<file path="config.mk">
export PLATFORM = ihp-sg13g2
export DESIGN_NAME = vga_timing_gen
export DESIGN_NICKNAME = d
export VERILOG_FILES = /design/src/rtl/vga_timing_pkg.sv /design/src/rtl/pixel_enable_div.sv /design/src/rtl/vga_timing_gen.sv
export SDC_FILE = /design/constraint.sdc
export NUM_CORES = 1
export LEC_CHECK = 0
export BUFFER_PORTS_ARGS = -buffer_cell sg13g2_buf_2
export CAP_MARGIN = 20
export CORE_ASPECT_RATIO = 0.7
export CORE_MARGIN = 17
export CORE_UTILIZATION = 50
export CTS_CLUSTER_DIAMETER = 50
export DETAILED_ROUTE_END_ITERATION = 8
export PLACE_DENSITY = 0.75
export SKIP_CTS_REPAIR_TIMING = 1
export SYNTH_ARGS = -nofsm -noshare
export SYNTH_HDL_FRONTEND = slang
export SYNTH_SLANG_ARGS = --single-unit
</file>
<file path="constraint.sdc">
create_clock -name clk -period 1.44 [get_ports clk]
set_input_delay 0.288 -clock clk [delete_from_list [all_inputs] [get_ports clk]]
set_output_delay 0.288 -clock clk [all_outputs]
set_load 0.02 [all_outputs]
</file>
<file path="src/rtl/vga_timing_pkg.sv">
// vga_timing_pkg: 640x480@60 timing defaults, count width and colour constants
package vga_timing_pkg;
    localparam int CW = 10;
    typedef logic [CW-1:0] count_t;
    localparam int H_TOTAL_640 = 800;
    localparam int H_SYNC_640 = 96;
    localparam int H_START_640 = 144;
    localparam int H_END_640 = 784;
    localparam int V_TOTAL_480 = 525;
    localparam int V_SYNC_480 = 2;
    localparam int V_START_480 = 35;
    localparam int V_END_480 = 515;
    localparam logic [11:0] BLACK = 12'h000;
    localparam logic [11:0] RED = 12'hF00;
    localparam logic [11:0] WHITE = 12'hFFF;
endpackage

</file>
<file path="src/rtl/pixel_enable_div.sv">
// pixel_enable_div: one-clk strobe every CLK_DIV system clocks
module pixel_enable_div #(
    parameter int CLK_DIV = 4
) (
    input  logic clk,
    input  logic rst,
    output logic pix_en
);
    localparam int W = CLK_DIV > 1 ? $clog2(CLK_DIV) : 1;
    localparam logic [W-1:0] LAST = W'(CLK_DIV - 1);
    logic [W-1:0] div_cnt;
    assign pix_en = div_cnt == LAST;
    always_ff @(posedge clk or posedge rst)
        if (rst) div_cnt <= '0;
        else div_cnt <= pix_en ? '0 : div_cnt + 1'b1;
endmodule

</file>
<file path="src/rtl/vga_timing_gen.sv">
// vga_timing_gen: VGA raster counters, sync/colour pipeline and game frame tick
module vga_timing_gen
    import vga_timing_pkg::*;
#(
    parameter int CLK_DIV = 4,
    parameter int H_TOTAL = H_TOTAL_640,
    parameter int H_SYNC = H_SYNC_640,
    parameter int H_START = H_START_640,
    parameter int H_END = H_END_640,
    parameter int V_TOTAL = V_TOTAL_480,
    parameter int V_SYNC = V_SYNC_480,
    parameter int V_START = V_START_480,
    parameter int V_END = V_END_480,
    parameter int FRAMES_PER_TICK = 1
) (
    input  logic        clk,
    input  logic        rst,
    input  logic [11:0] rgb_in,
    output logic        pix_en,
    output logic [9:0]  hCount,
    output logic [9:0]  vCount,
    output logic        bright,
    output logic        hSync,
    output logic        vSync,
    output logic [11:0] vga_rgb,
    output logic        frame_tick,
    output logic        game_clk
);
    if (CLK_DIV < 1 || FRAMES_PER_TICK < 1 || H_END > H_TOTAL || V_END > V_TOTAL ||
        H_TOTAL < 1 || V_TOTAL < 1 || H_TOTAL > 1024 || V_TOTAL > 1024) begin : g_bad_params
        $error("vga_timing_gen: invalid timing parameters");
    end

    localparam count_t H_LAST = count_t'(H_TOTAL - 1);
    localparam count_t V_LAST = count_t'(V_TOTAL - 1);
    localparam int FW = FRAMES_PER_TICK > 1 ? $clog2(FRAMES_PER_TICK) : 1;
    localparam logic [FW-1:0] F_LAST = FW'(FRAMES_PER_TICK - 1);

    logic h_last, v_last, frame_wrap, frame_last;
    logic [FW-1:0] frame_cnt;

    pixel_enable_div #(.CLK_DIV(CLK_DIV)) u_div (
        .clk(clk),
        .rst(rst),
        .pix_en(pix_en)
    );

    assign h_last = hCount == H_LAST;
    assign v_last = vCount == V_LAST;
    assign frame_wrap = pix_en && h_last && v_last;
    assign frame_last = frame_cnt == F_LAST;
    // decoded from the count registers so game logic sees it in step with the counts
    assign bright = hCount >= count_t'(H_START) && hCount < count_t'(H_END) &&
                    vCount >= count_t'(V_START) && vCount < count_t'(V_END);

    always_ff @(posedge clk or posedge rst)
        if (rst) begin
            hCount <= '0;
            vCount <= '0;
        end else if (pix_en) begin
            hCount <= h_last ? '0 : hCount + 1'b1;
            if (h_last) vCount <= v_last ? '0 : vCount + 1'b1;
        end

    // one pixel of latency keeps syncs co-aligned with the registered colour
    always_ff @(posedge clk or posedge rst)
        if (rst) begin
            vga_rgb <= BLACK;
            hSync <= 1'b1;
            vSync <= 1'b1;
        end else if (pix_en) begin
            vga_rgb <= bright ? rgb_in : BLACK;
            hSync <= hCount >= count_t'(H_SYNC);
            vSync <= vCount >= count_t'(V_SYNC);
        end

    always_ff @(posedge clk or posedge rst)
        if (rst) begin
            frame_cnt <= '0;
            frame_tick <= 1'b0;
            game_clk <= 1'b0;
        end else begin
            frame_tick <= frame_wrap && frame_last;
            if (frame_wrap) frame_cnt <= frame_last ? '0 : frame_cnt + 1'b1;
            if (frame_wrap && frame_last) game_clk <= ~game_clk;
        end
endmodule

</file>
==> results.json, run 1 <==
{
  "syn2layout_area_growth_pct": 22.2,
  "cts_sinks": 38,
  "wire_per_inst_um": 22.8,
  "min_period_over_period_pct": 95.3,
  "syn-num-nets": 198,
  "grt_first_pass_wirelength_um": 9560,
  "crit_slowest_cell": "dfrbpq_1",
  "rsz0062_at_grt": "true",
  "synthTopCellsByCount": "dfrbpq_1 (38), inv_1 (22), o21ai_1 (22), nand4_1 (17), nand2_1 (11)",
  "syn_inst": 184,
  "grt_max_degree": 9,
  "globalplace.congestion": 0.502,
  "synth_top_flop_cell": "dfrbpq_1",
  "grt-ovfl-total": 0,
  "power.internal_uw": 1650,
  "cts-root-buf": "buf_4",
  "first_iter_violations": 98,
  "cts_tree": "built",
  "clkPwrFrac_pct": 24.0,
  "grt_antenna_before_repair": 0,
  "comb_power_share_pct": 1.5,
  "skew_ps": 4.63,
  "finalHoldViolCount": 0,
  "design.core.area_um2": 6200,
  "cts_buffers": 9,
  "num_vias": 1513,
  "die_y_um": 102,
  "ant_nets": 0,
  "die_w_um": 131,
  "switchingPower_uw": 237,
  "powerDensity_nw_per_um2": 469,
  "worst_pin_slew_ps": 219,
  "path_max_fanout": 6,
  "synth.distinct_cells": 27,
  "seq_power_share_pct": 74.5,
  "post-route-cell-area_um2": 4030,
  "yosysWarningCount": 1,
  "setup_viol": 0,
  "netlist.top_cell.by_area": "dfrbpq_1",
  "vdd_drop_max_mv": 4.51,
  "syn-cell-area_um2": 3290,
  "outcome": "finished clean",
  "drv_slew": 0,
  "worstPathCellList": "nor3_2 -> a21o_1 -> nand3_1 -> and2_1 -> buf_2",
  "holdCritPathClass": "in -> reg",
  "cp-end-kind": "primary output",
  "setup_slack_ps": 67.4,
  "hpwl_um": 4890,
  "post-synth-top-count-cell": "dfrbpq_1",
  "drive_above_1_share_pct": 26.6,
  "slew_headroom_pct": 91.3,
  "slowest_delay_ps": 230,
  "initial_utilization_pct": 53.1,
  "worst-setup-path-type": "reg -> out",
  "port_buffers": 51,
  "final_nets": 281,
  "crit_arrival_ps": 1080,
  "switching_share_pct": 12.6,
  "drt_pass1_iterations": 4,
  "syn-mean-instance-area_um2": 17.9,
  "std_cell_rows": 17,
  "worstPathRequired_ps": 1150,
  "clkTransAtPathRegs_ps": 40,
  "placed_area_um2": 3840,
  "tap_cells": 0,
  "maxCapViolations": 0,
  "synth-seq-cells": 38,
  "avgViaCountPerCell": 5.67,
  "p_leak_uw": 0.158,
  "first_global_vias": 1507,
  "io_pins": 52,
  "fill_cells": 316,
  "wl_um": 6090,
  "fin_crit_ps": 1370,
  "die_area_um2": 13400,
  "clock_latency_ps": 220,
  "drv_fanout": 0,
  "cts_max_level": 3,
  "synth_seq_area_share_pct": 56.5,
  "synthTopCellsByArea": "dfrbpq_1 (56%), o21ai_1 (6.1%), nand4_1 (5.6%)",
  "dp_slack_ps": 92.3,
  "cp-start-kind": "flip-flop",
  "drc": 0,
  "gr-usage-all-layers_pct": 6.49,
  "cts_max_path_buffers": 2,
  "fmaxAchievable_mhz": 729,
  "num_antenna_cells": 0,
  "synth_top_area_share_pct": 56.5
}
==> cell type report <==
type                            count  area (µm²)  area share [%]
Inverter                           22         120            2.97
Clock inverter                      2        10.9           0.270
Timing Repair Buffer               79         671            16.7
Multi-Input combinational cell    117        1230            30.6
Sequential cell                    38        1860            46.2
Clock buffer                        9         131            3.24
==> metal layers <==
layer	vias up	routed length (µm)	GRT usage, %
Metal1	827	-	-
Metal2	667	3320	16.2
Metal3	19	2680	10.5
Metal4	0	93	0
Metal5	-	0	0
==> sequential cells by signal (all words and copies together), names as in the netlist <==
name / count
game_clk: 1
vCount: 10
frame_tick: 1
hCount: 10
vSync: 1
vga_rgb: 12
u_div.div_cnt: 2
hSync: 1
==> path summary, 6_finish.rpt <==
path / startpoint / to / slack [ps] / cells after the start
hold / removal: rgb_in[3] / vga_rgb[3]$_DFFE_PP0P_ / 230 / 3
setup / recovery: vCount[3]$_DFFE_PP0P_ / bright / 70 / 5
max in group asynchronous: rst / hCount[8]$_DFFE_PP0P_ / 700 / 4
hold reg to reg: game_clk$_DFFE_PP0P_ / game_clk$_DFFE_PP0P_ / 280 / 1
setup reg to reg: u_div.div_cnt[0]$_DFF_PP0_ / vCount[9]$_DFFE_PP0P_ / 130 / 6
min in group asynchronous: rst / vCount[5]$_DFFE_PP0P_ / 350 / 2
==> through the flow <==
stage / utilization, % / TNS [ps] / instances / total power, µW / hold slack (ps)
final: 65.0 / 0 / 267 / 1890 / 228
after global routing: 65.0 / -28.2 / 267 / 1950 / 207
after CTS: 64.3 / -119 / 264 / 1900 / 219
after detailed placement: 62.0 / 0 / 253 / 1450 / 270
after global placement: 62.0 / 0 / 253 / 1450 / 266
after floorplan: - / 0 / 184 / 1430 / 257
==> power groups by stage <==
stage	registers [µW]	clock network, µW	logic, µW
after floorplan	1420	0	9.82
after CTS	1410	465	28.4
final	1410	453	28.2
after global placement	1420	0	28.5
after detailed placement	1420	0	28.4
after global routing	1400	513	31.3
==> cell usage in the layout (no fill, tap or decap), drive strengths merged, types with 2 or more instances in the layout <==
master | synthesis | layout
buf | 7 | 88
dfrbpq | 38 | 38
inv | 22 | 24
o21ai | 22 | 22
nand4 | 17 | 17
nand2 | 11 | 11
nor2 | 10 | 10
xnor2 | 10 | 10
nor3 | 9 | 9
nand3 | 7 | 7
xor2 | 6 | 6
a21oi | 6 | 6
nand2b | 5 | 5
and4 | 3 | 3
nor4 | 2 | 2
nor2b | 2 | 2
and2 | 2 | 2
==> kinds of logic after synthesis <==
family          Yosys count  share of synthesized area [%]
xor+xnor                 16                           7.05
flops                    38                           56.5
buf+inv                  29                           6.61
mux                       1                          0.551
simple gates             70                           20.9
compound gates           30                           8.42
==> critical path, delay by kind of cell (launching register included) <==
family	cells	cell delay, ps
AND/OR/NAND/NOR	3	400
AO/OA/AOI/OAI	1	140
buffers and inverters	1	90
flip-flops	1	230
(Power assumes the default switching activity.)
==> run 2: changes to the inputs <==
CORE_UTILIZATION = 40   (was 50)
PLACE_DENSITY = 0.62   (was 0.75)
SLEW_MARGIN = 20   (was default)
SYNTH_HIERARCHICAL = 1   (was default)
==> run 2 against run 1 <==
Routed wire length shrank 1.4%. Power grew 0.46%. Hold slack gained 12 ps. Cell area shrank 0.27%. Highest routed layer is now Metal5. Die area grew 16%. Clock skew is essentially flat. Critical endpoint unchanged. Sequential cell count is the same. First-iteration DRC count grew 22%. Worst setup slack gained 15 ps. Via count shrank 1.7%.
==> results.json, run 2 <==
{
  "syn_inst": 183,
  "regMostFlops": "vga_rgb",
  "holdCritPathClass": "in -> reg",
  "path_max_fanout": 6,
  "grt_first_pass_wirelength_um": 9450,
  "vdd_drop_max_mv": 6.33,
  "worstPathRequired_ps": 1150,
  "syn2layout_area_growth_pct": 23.1,
  "outcome": "finished clean",
  "final_common_cell": "buf_2",
  "p_leak_uw": 0.249,
  "min_period_over_period_pct": 94.3,
  "grt_max_degree": 9,
  "synth_top_flop_cell": "dfrbpq_1",
  "rrSetupSlack_ps": 140,
  "synth_seq_area_share_pct": 57.0,
  "die_y_um": 110,
  "synthTopCellsByArea": "dfrbpq_1 (57%), o21ai_1 (6.4%), nand3_1 (5.8%)",
  "syn-mean-instance-area_um2": 17.8,
  "route.metal4.wl_um": 81,
  "die_area_um2": 15600,
  "cp-end-kind": "primary output",
  "design.core.area_um2": 7720,
  "worst-setup-path-type": "reg -> out",
  "drv_slew": 0,
  "multi_input_area_um2": 1320,
  "finalHoldViolCount": 0,
  "fill_cells": 450,
  "wl_metal2_um": 3040,
  "slew_headroom_pct": 88.6,
  "cts_max_path_buffers": 2,
  "powerDensity_nw_per_um2": 472,
  "grt-ovfl-total": 0,
  "fin_crit_ps": 1360,
  "maxUsedRoutingLayer": "Metal5",
  "cts_tree": "built",
  "grt_antenna_before_repair": 0,
  "cts_sinks": 38,
  "port_buffers": 51,
  "largest_reg_flops": 12,
  "synthTopCellsByCount": "dfrbpq_1 (38), o21ai_1 (23), nand3_1 (21), nand2b_1 (16), nand2_1 (12)",
  "cts_max_level": 3,
  "globalplace.congestion": 0.485,
  "tap_cells": 0,
  "final_nets": 276,
  "wire_per_inst_um": 22.9,
  "syn-num-nets": 197,
  "final_cell_mix": "buf_2 (54), dfrbpq_1 (36), o21ai_1 (23)",
  "hold_end": "vga_rgb[4]$_DFFE_PP0P_",
  "setup_viol": 0,
  "gr-usage-all-layers_pct": 5.53,
  "io_pins": 52,
  "ant_nets": 0,
  "dp.cells": 249,
  "worst_pin_slew_ps": 285,
  "cp-start-kind": "flip-flop",
  "hold_start": "rgb_in[4]",
  "first_iter_violations": 120,
  "wl_um": 6000,
  "r2r_start": "u_div/div_cnt[0]$_DFF_PP0_",
  "drive_above_1_share_pct": 27.9,
  "fin_setup_tns_ps": 0,
  "report.power.total_uw": 1900,
  "drc": 0,
  "drv_fanout": 0,
  "synth.distinct_cells": 26,
  "rsz0062_at_grt": "false",
  "placed_area_um2": 3830,
  "post-route-cell-area_um2": 4020,
  "clkTransAtPathRegs_ps": 40,
  "initial_utilization_pct": 42.3,
  "syn-cell-area_um2": 3260,
  "fmaxAchievable_mhz": 737,
  "seqCellArea_um2": 1870,
  "num_antenna_cells": 0,
  "min_path_cells": 3,
  "reg2reg_to": "vCount[5]$_DFFE_PP0P_",
  "skew_ps": 4.17,
  "std_cell_rows": 19,
  "cts_buffers": 9,
  "clock_latency_ps": 220,
  "worst_r2r_path_depth": 6,
  "fin_hold_ws_ps": 240,
  "first_global_vias": 1560,
  "avgViaCountPerCell": 5.68,
  "maxCapViolations": 0,
  "yosysWarningCount": 4,
  "netlist.top_cell.by_area": "dfrbpq_1",
  "drt_pass1_iterations": 4,
  "synth-seq-cells": 38,
  "synth_top_area_share_pct": 57.0,
  "final_cells": 262,
  "wl_metal3_um": 2870,
  "cts-root-buf": "buf_4",
  "num_vias": 1488,
  "post-synth-top-count-cell": "dfrbpq_1",
  "reg_top3": "vga_rgb x12, hCount x10, vCount x10",
  "hpwl_um": 4800,
  "crit_arrival_ps": 1070,
  "die_w_um": 142
}
## run 2: worst max-delay path: stages (launching register included)
cell	delay, ps
dfrbpq_2	220
or3_1	160
buf_1	90
nor4_2	130
a21oi_2	70
nor2b_1	70
buf_2	110
## run 2: worst max-delay path by stage
stage                                          start                     to  slack (ps)  cells past startpoint
after global placement    u_div/div_cnt[0]$_DFF_PP0_  vCount[5]$_DFFE_PP0P_         200                      6
after detailed placement  u_div/div_cnt[0]$_DFF_PP0_  vCount[5]$_DFFE_PP0P_         160                      6
after CTS                      vCount[6]$_DFFE_PP0P_                 bright          20                      5
final                          vCount[4]$_DFFE_PP0P_                 bright          80                      6
after floorplan           u_div/div_cnt[0]$_DFF_PP0_  vCount[5]$_DFFE_PP0P_          30                      7
after global routing           hCount[8]$_DFFE_PP0P_                 bright           4                      5
## run 2: layer usage
metal   vias up  track usage (%)
Metal3       26             10.0
Metal4        2                0
Metal2      645             12.3
Metal5        -                0
Metal1      815                -
## run 2: cell families after synthesis
logic type      count (synthesis)  synth area share (%)
simple gates                   88                  25.1
flops                          38                  57.0
compound gates                 28                  8.00
xor+xnor                       15                  6.67
buf+inv                        14                  3.22
## run 2: through the flow
stage               util, %  setup slack, ps
floorplan                 -             34.8
CTS                    51.5             19.3
global placement       49.6              198
finish                 52.0             82.7
global route           52.0             3.72
detailed placement     49.6              161
## run 2: power breakdown
part / total, µW / switching (µW) / internal, µW
Sequential: 1410 / 0 / 1410
Clock: 460 / 227 / 233
Combinational: 30.0 / 17.0 / 13.0
## run 2: final cells by class
class | instances | area share [%]
clock buffer | 9 | 3.25
clock inverter | 2 | 0.271
inverter | 7 | 0.949
multi-input combinational | 131 | 32.9
sequential | 38 | 46.4
timing repair buffer | 75 | 16.2
==> run 3: changes to the inputs <==
SETUP_SLACK_MARGIN = 0.1   (was default)
==> run 3 against run 2 <==
Maximum frequency rose by 2.2%. Combinational power fell by 3%. Power rose by 3.4%. Global-route usage rose by 0.32 points. Clock-buffer cell count rose by 5. Hold slack got worse by 2.5 ps. Non-clock buffer count rose by 11. Clock skew rose by 1.7 ps.
==> results.json, run 3 (synthesis gave the netlist of run 2 again) <==
{
  "syn2layout_area_growth_pct": 27.2,
  "skew_ps": 5.89,
  "reg2reg_to": "vCount[1]$_DFFE_PP0P_",
  "r2r_start": "u_div/div_cnt[0]$_DFF_PP0_",
  "die_w_um": 142,
  "worst_pin_slew_ps": 225,
  "cts_max_level": 3,
  "drc": 0,
  "setup_slack_ps": 112,
  "wire_per_inst_um": 23.8,
  "final_cell_mix": "buf_2 (55), buf_1 (35), dfrbpq_1 (31)",
  "rsz0062_at_grt": "true",
  "reg_top3": "vga_rgb x12, hCount x10, vCount x10",
  "num_antenna_cells": 0,
  "wl_metal3_um": 2970,
  "drt_pass1_iterations": 4,
  "tap_cells": 0,
  "gr-usage-all-layers_pct": 5.85,
  "drv_slew": 0,
  "final_nets": 287,
  "first_global_vias": 1576,
  "slew_headroom_pct": 91.0,
  "path_max_fanout": 4,
  "dp_slack_ps": 97.5,
  "setup_viol": 0,
  "port_buffers": 51,
  "num_vias": 1535,
  "cp-end-kind": "primary output",
  "worstPathRequired_ps": 1150,
  "maxCapViolations": 0,
  "grt_first_pass_wirelength_um": 10000,
  "grt_max_degree": 9,
  "cts_buffers": 9,
  "drive_above_1_share_pct": 29.5,
  "std_cell_rows": 19,
  "powerDensity_nw_per_um2": 472,
  "avgViaCountPerCell": 5.52,
  "hold_end": "vga_rgb[2]$_DFFE_PP0P_",
  "crit_arrival_ps": 1040,
  "regMostFlops": "vga_rgb",
  "clock_latency_ps": 230,
  "fmaxAchievable_mhz": 753,
  "p_leak_uw": 0.243,
  "rrSetupSlack_ps": 190,
  "fin_crit_ps": 1330,
  "worst-setup-path-type": "reg -> out",
  "finalHoldViolCount": 0,
  "hpwl_um": 4940,
  "route.metal4.wl_um": 89,
  "drv_fanout": 0,
  "initial_utilization_pct": 42.3,
  "fin_setup_tns_ps": 0,
  "holdCritPathClass": "in -> reg",
  "cts_tree": "built",
  "first_iter_violations": 74,
  "fin_hold_ws_ps": 238,
  "min_path_cells": 3,
  "io_pins": 52,
  "min_period_over_period_pct": 92.2,
  "die_y_um": 110,
  "cts_sinks": 38,
  "grt-ovfl-total": 0,
  "cts-root-buf": "buf_4",
  "fill_cells": 449,
  "ant_nets": 0,
  "cts_max_path_buffers": 2,
  "wl_um": 6600,
  "globalplace.congestion": 0.487,
  "wl_metal2_um": 3540,
  "worst_r2r_path_depth": 8,
  "final_common_cell": "buf_2",
  "design.core.area_um2": 7720,
  "die_area_um2": 15600,
  "vdd_drop_max_mv": 5.61,
  "grt_antenna_before_repair": 0,
  "clkTransAtPathRegs_ps": 40,
  "outcome": "finished clean",
  "hold_start": "rgb_in[2]",
  "largest_reg_flops": 12,
  "cp-start-kind": "flip-flop"
}
-- run 3: critical path, cell delays in order, from the launching register on --
cell,delay (ps)
dfrbpq_1,210
or3_1,220
nor4_2,170
a21oi_2,60
nor2b_2,50
buf_2,100
-- run 3: per-layer routing --
metal / global-route usage (%) / vias to the layer above / share of wire (%)
Metal4: 0 / 0 / 1.3
Metal5: 0 / - / 0
Metal2: 13.7 / 674 / 54
Metal3: 10.0 / 22 / 45
Metal1: - / 839 / -
-- run 3: power breakdown --
part	total (µW)	switching, µW	internal (µW)
combinational	29.2	16.7	12.5
clock	524	252	272
sequential	1410	0	1410
-- run 3: stage by stage --
stage	cell area (µm²)	std cells	util, %	total power [µW]
floorplan	3270	183	-	1430
global placement	3830	249	49.6	1450
detailed placement	3830	249	49.6	1450
CTS	4010	265	52.0	1980
global route	4150	278	53.8	2030
finish	4150	278	53.8	1960
-- run 3: worst max-delay path by stage --
stage | cells after the start | start | slack (ps) | end
floorplan | 7 | u_div/div_cnt[0]$_DFF_PP0_ | 80 | vCount[5]$_DFFE_PP0P_
global placement | 6 | u_div/div_cnt[0]$_DFF_PP0_ | 140 | vCount[5]$_DFFE_PP0P_
detailed placement | 6 | u_div/div_cnt[0]$_DFF_PP0_ | 100 | vCount[5]$_DFFE_PP0P_
CTS | 6 | vCount[3]$_DFFE_PP0P_ | 30 | bright
global route | 5 | vCount[8]$_DFFE_PP0P_ | 30 | bright
finish | 5 | vCount[8]$_DFFE_PP0P_ | 110 | bright
-- run 3: area by class of cell --
type	instances	area [µm²]	area share, %
Sequential cell	38	1870	45.1
Multi-Input combinational cell	131	1330	32.1
Timing Repair Buffer	86	731	17.6
Clock buffer	14	167	4.02
Inverter	7	38.1	0.917
Clock inverter	2	10.9	0.262
